### src/rtl/mem_trace_buffer.sv
// Captures qualified CPU data-memory accesses into a first-word-fall-through trace FIFO drained over valid/ready.
// Supports arm/trigger/stop control, address-window filtering, optional read capture and stop-on-full or wrap overflow.
module mem_trace_buffer #(
   parameter int ADDR_W        = 15,
   parameter int DATA_W        = 16,
   parameter int TS_W          = 32,
   parameter int DEPTH         = 16,
   parameter int CAPTURE_READS = 0,
   parameter int WRAP_MODE     = 0
) (
   input  logic                     Clk,
   input  logic                     Reset,
   input  logic                     we,
   input  logic                     re,
   input  logic [ADDR_W-1:0]        ram_address,
   input  logic [DATA_W-1:0]        cpu_out_m,
   input  logic [DATA_W-1:0]        ram_rdata,
   input  logic                     arm,
   input  logic                     stop,
   input  logic                     trig_en,
   input  logic [ADDR_W-1:0]        trig_addr,
   input  logic [ADDR_W-1:0]        win_lo,
   input  logic [ADDR_W-1:0]        win_hi,
   output logic                     trc_valid,
   input  logic                     trc_ready,
   output logic                     trc_rw,
   output logic [TS_W-1:0]          trc_time,
   output logic [ADDR_W-1:0]        trc_addr,
   output logic [DATA_W-1:0]        trc_data,
   output logic [$clog2(DEPTH):0]   count,
   output logic                     overflow,
   output logic [15:0]              drop_count,
   output logic [1:0]               state
);

   localparam int PTR_W = $clog2(DEPTH);
   localparam int CNT_W = PTR_W + 1;

   typedef enum logic [1:0] {
      S_IDLE    = 2'd0,
      S_ARMED   = 2'd1,
      S_CAPTURE = 2'd2,
      S_DONE    = 2'd3
   } state_t;

   typedef struct packed {
      logic              rw;
      logic [TS_W-1:0]   ts;
      logic [ADDR_W-1:0] addr;
      logic [DATA_W-1:0] data;
   } entry_t;

   entry_t            mem_q [DEPTH];
   entry_t            new_entry;
   entry_t            head;
   state_t            state_q, state_d;
   logic [PTR_W-1:0]  wr_ptr_q, wr_ptr_d;
   logic [PTR_W-1:0]  rd_ptr_q, rd_ptr_d;
   logic [CNT_W-1:0]  count_q, count_d;
   logic              overflow_q, overflow_d;
   logic [15:0]       drop_q, drop_d;
   logic [TS_W-1:0]   ts_q;
   logic              access, qual, push, flush, pop, full, wr_en;

   // A simultaneous write and read strobe is recorded as a single write.
   always_comb begin
      access    = we | ((CAPTURE_READS != 0) & re & ~we);
      qual      = access && (ram_address >= win_lo) && (ram_address <= win_hi);
      new_entry = '{rw: we, ts: ts_q, addr: ram_address, data: (we ? cpu_out_m : ram_rdata)};
      full      = (count_q == CNT_W'(DEPTH));
   end

   always_comb begin
      state_d    = state_q;
      push       = 1'b0;
      flush      = 1'b0;
      wr_en      = 1'b0;
      wr_ptr_d   = wr_ptr_q;
      rd_ptr_d   = rd_ptr_q;
      count_d    = count_q;
      overflow_d = overflow_q;
      drop_d     = drop_q;

      case (state_q)
         S_IDLE, S_DONE: begin
            if (arm) begin
               state_d = S_ARMED;
               flush   = 1'b1;
            end
         end
         S_ARMED: begin
            if (stop) begin
               state_d = S_DONE;
            end else if (!trig_en) begin
               state_d = S_CAPTURE;
            end else if (access && (ram_address == trig_addr)) begin
               // The trigger access itself is recorded if it lies in the window.
               state_d = S_CAPTURE;
               push    = qual;
            end
         end
         S_CAPTURE: begin
            if (stop) state_d = S_DONE;
            else      push    = qual;
         end
         default: state_d = S_IDLE;
      endcase

      pop = (count_q != '0) & trc_ready & ~flush;

      if (flush) begin
         wr_ptr_d   = '0;
         rd_ptr_d   = '0;
         count_d    = '0;
         overflow_d = 1'b0;
         drop_d     = '0;
      end else begin
         if (pop) rd_ptr_d = rd_ptr_q + PTR_W'(1);
         if (push) begin
            if (!full || pop) begin
               wr_en    = 1'b1;
               wr_ptr_d = wr_ptr_q + PTR_W'(1);
            end else begin
               overflow_d = 1'b1;
               if (drop_q != 16'hFFFF) drop_d = drop_q + 16'd1;
               if (WRAP_MODE != 0) begin
                  // Overwrite the oldest entry; occupancy stays at DEPTH.
                  wr_en    = 1'b1;
                  wr_ptr_d = wr_ptr_q + PTR_W'(1);
                  rd_ptr_d = rd_ptr_q + PTR_W'(1);
               end else begin
                  state_d = S_DONE;
               end
            end
         end
         if (wr_en && !pop && !full)  count_d = count_q + CNT_W'(1);
         else if (pop && !wr_en)      count_d = count_q - CNT_W'(1);
      end
   end

   always_ff @(posedge Clk) begin
      if (Reset) begin
         state_q    <= S_IDLE;
         wr_ptr_q   <= '0;
         rd_ptr_q   <= '0;
         count_q    <= '0;
         overflow_q <= 1'b0;
         drop_q     <= '0;
         ts_q       <= '0;
      end else begin
         state_q    <= state_d;
         wr_ptr_q   <= wr_ptr_d;
         rd_ptr_q   <= rd_ptr_d;
         count_q    <= count_d;
         overflow_q <= overflow_d;
         drop_q     <= drop_d;
         ts_q       <= ts_q + TS_W'(1);
      end
   end

   // Storage needs no reset: unoccupied slots are masked by trc_valid.
   always_ff @(posedge Clk) begin
      if (wr_en) mem_q[wr_ptr_q] <= new_entry;
   end

   always_comb begin
      head       = mem_q[rd_ptr_q];
      trc_valid  = (count_q != '0);
      trc_rw     = trc_valid & head.rw;
      trc_time   = trc_valid ? head.ts   : '0;
      trc_addr   = trc_valid ? head.addr : '0;
      trc_data   = trc_valid ? head.data : '0;
      count      = count_q;
      overflow   = overflow_q;
      drop_count = drop_q;
      state      = state_q;
   end

endmodule

### config.mk
export PLATFORM = ihp-sg13g2
export DESIGN_NAME = mem_trace_buffer
export DESIGN_NICKNAME = d
export VERILOG_FILES = /design/src/rtl/mem_trace_buffer.sv
export SDC_FILE = /design/constraint.sdc
export NUM_CORES = 1
export LEC_CHECK = 0
export BUFFER_PORTS_ARGS = -buffer_cell sg13g2_buf_4
export CAP_MARGIN = 20
export CORE_UTILIZATION = 35
export CTS_CLUSTER_SIZE = 5
export DETAILED_ROUTE_END_ITERATION = 8
export PLACE_DENSITY = 0.55
export SETUP_SLACK_MARGIN = 0.1
export SLEW_MARGIN = 20
export SYNTH_ARGS = -nofsm -noshare
export SYNTH_HDL_FRONTEND = slang
export SYNTH_SLANG_ARGS = --single-unit
### constraint.sdc
create_clock -name Clk -period 2 [get_ports Clk]
set_input_delay 0.3 -clock Clk [delete_from_list [all_inputs] [get_ports Clk]]
set_output_delay 0.3 -clock Clk [all_outputs]
set_load 0.05 [all_outputs]
==> summary.txt <==
Vias in the first global route -> 35.2k
Period utilization -> 108%
Post-synth top flop -> dfrbpq_1
Layout net count -> 5692
CP Class -> reg2reg
Final hold vios -> 0
Synth top cells by count -> dfrbpq_1, mux2_1, mux4_1, nor2_1, a21oi_1
DR WL/cell -> 34.3 um
FF+latch count, synth -> 1092
Starting Density -> 35.2%
Worst-path maximum fanout -> 7
Setup Skew -> 0.0116 ns
Max_slew headroom -> 84.5%
Tap Cells -> 0
PortBufs -> 187
Hold Slack -> 0.139 ns
Status -> finished, violations left
Cell with the most instances after synthesis -> dfrbpq_1
Overall routing resource usage -> 7.94%
Via count -> 32.0k
Initial antenna violation count -> 2
Part of the Yosys area used for sequential elements -> 56.6%
CTS tree -> built
Switching share of total power -> 15.3%
Unique cell type count in the Yosys netlist -> 36
CTS root buffer -> buf_16
Area Overhead vs Synth -> 37.9%
Total gr overflow -> 0
First-pass GRT wire length -> 282000 um
Min-Delay Path Depth -> 2
Die Height -> 555 um
Ys Warns -> 1
Power Density -> 455 mW/mm^2
Worst R2R Path Depth -> 13
Max-fanout violation count -> 1
Largest net degree at the start of global routing -> 17
Boundary pin count -> 189
Die X-Extent -> 555 um
Synth top area cells -> dfrbpq_1, mux2_1, mux4_1
Clk slew on worst S/H paths -> 0.02 ns
FP Rows -> 137
CP required -> 2.31 ns
Clock share of power -> 47.4%
Share of layout cells above drive strength 1 -> 18.7%
Core area -> 0.269 mm^2
Critical Path End Type -> register
Min-Delay Path Class -> in2reg
Synth Instances -> 3648
Sequential share of power -> 50.1%
Post-route minimum period -> 2.16 ns
Vias/cell -> 5.68
Cell area after layout -> 0.130 mm^2
CP startpoint kind -> register
Max cap viols -> 0
First-pass DRT Iterations -> 4
Slew Viols, Final -> 0
Failing checks -> max-fanout violations, negative setup slack
Final setup fails -> 1039
Post-synth top area cell -> dfrbpq_1
DP HPWL -> 142000 um
CP arrival -> 2.48 ns
Antenna viol nets, final -> 0
Clock Latency Late Sink -> 0.44 ns
Comb power frac -> 2.5%
P_leak -> 9960 nW
Maximum vdd ir drop -> 12.9 mV
Pre-CTS setup slack -> -1.01 ns
Dpl cell area -> 0.109 mm^2
Area share of the largest cell type after synthesis -> 56.6%
Setup WS post-layout -> -0.164 ns
GP Congestion -> 0.516
Psw -> 9.06 mW
DRT iter0 DRCs -> 1084
Synthesized cell area -> 0.0946 mm^2
Die ar. -> 0.308 mm^2
Unrepaired setup endpoints after global routing -> true
# DRC -> 0
Max Fclk -> 462 MHz
Total power -> 59.4 mW
Clk sink count -> 1092
Tightest Pin Transition -> 0.388 ns
Clock Path Buffers -> 4
Pint -> 50.3 mW
Cts bufs inserted -> 268
H-tree depth -> 5
Final wirelength -> 193000 um
Setup TNS Final -> -85.13 ns
Average size of a mapped cell -> 25.9 um^2
[layer usage]
metal   track usage, %  wire, um  vias to the layer above
Metal1               -         -                    17186
Metal5               0         5                        -
Metal4               0       810                        2
Metal2            18.5    103000                    14620
Metal3            13.6     88600                      146
[cell usage in the layout, fill, tap and decap left out, types with 26 or more instances in the layout]
master	n
tiehi	1092
dfrbpq_1	1082
mux2_1	774
buf_16	493
buf_1	357
mux4_1	320
nor2_1	267
a21oi_1	263
buf_8	209
buf_4	171
buf_2	87
and2_1	68
inv_1	43
nor2b_1	36
xnor2_1	34
nand2b_1	31
nor2_2	31
xor2_1	30
nand2_1	28
nand4_1	26
[logic make-up after synthesis]
| family | Yosys count | synth area share [%] |
|---|---|---|
| muxes | 1094 | 27.7 |
| other | 1 | 0.00768 |
| xor gates and xnor gates | 64 | 0.983 |
| and+or+nand+nor | 600 | 5.44 |
| AOI/OAI and AO/OA | 316 | 3.11 |
| buffers and inverters | 481 | 6.13 |
| DFF | 1092 | 56.6 |
[path summary, 6_finish.rpt]
path,start,endpoint,slack [ns]
worst max register to register,state[0]$_SDFF_PP0_,mem_q[15][46]$_DFFE_PP_,-0.16
worst min-delay path,Reset,state[1]$_SDFF_PP0_,0.14
worst max-delay path,state[0]$_SDFF_PP0_,mem_q[15][46]$_DFFE_PP_,-0.16
worst min register to register,mem_q[2][63]$_DFFE_PP_,mem_q[2][63]$_DFFE_PP_,0.28
[sequential cells by signal (all words and copies together) (netlist names), named ones only]
register / flops
mem_q: 1024
ts_q: 32
drop_count: 16
count: 5
rd_ptr_q: 4
wr_ptr_q: 4
state: 2
overflow: 1
[critical path: stages, from the launching register on]
cell	delay, ns
dfrbpq_2	0.19
buf_2	0.08
nand2b_1	0.10
a221oi_1	0.28
nand3_1	0.15
a221oi_1	0.26
buf_8	0.18
buf_16	0.08
buf_8	0.06
and4_2	0.20
buf_8	0.10
buf_16	0.09
buf_1	0.11
mux2_1	0.17
[final cells by class]
cell class	instances	area (um^2)
fill	14176	139000
multi-input combinational	2074	35500
sequential	1092	53500
timing repair buffer	1021	20600
inverter	43	234
antenna	2	10.9
tie	1092	7930
clock buffer	297	12600
[metrics by stage]
stage          util (%)  instances
2_1_floorplan         -       4739
3_3_place_gp       40.7       5188
3_5_place_dp       40.7       5190
4_1_cts            47.7       5577
5_1_grt            48.5       5619
6_report           48.5       5621
[repair_timing]
item | CTS | global route
pin swaps | 45 | 10
setup endpoints to repair | 1120 | 1133
endpoints found under the hold margin | 1 | 0
hold buffers | 1 | 0
resized for setup | 466 | 165
setup buffers | 89 | 42
[power groups by stage]
stage / combinational [mW] / sequential, mW / clock [mW]
finish: 1.49 / 29.8 / 28.1
detailed placement: 1.40 / 30.0 / 0
global placement: 1.40 / 30.0 / 0
global route: 1.65 / 29.7 / 29.3
CTS: 1.47 / 29.7 / 28.4
floorplan: 0.864 / 30.0 / 0
(Power assumes the default switching activity.)
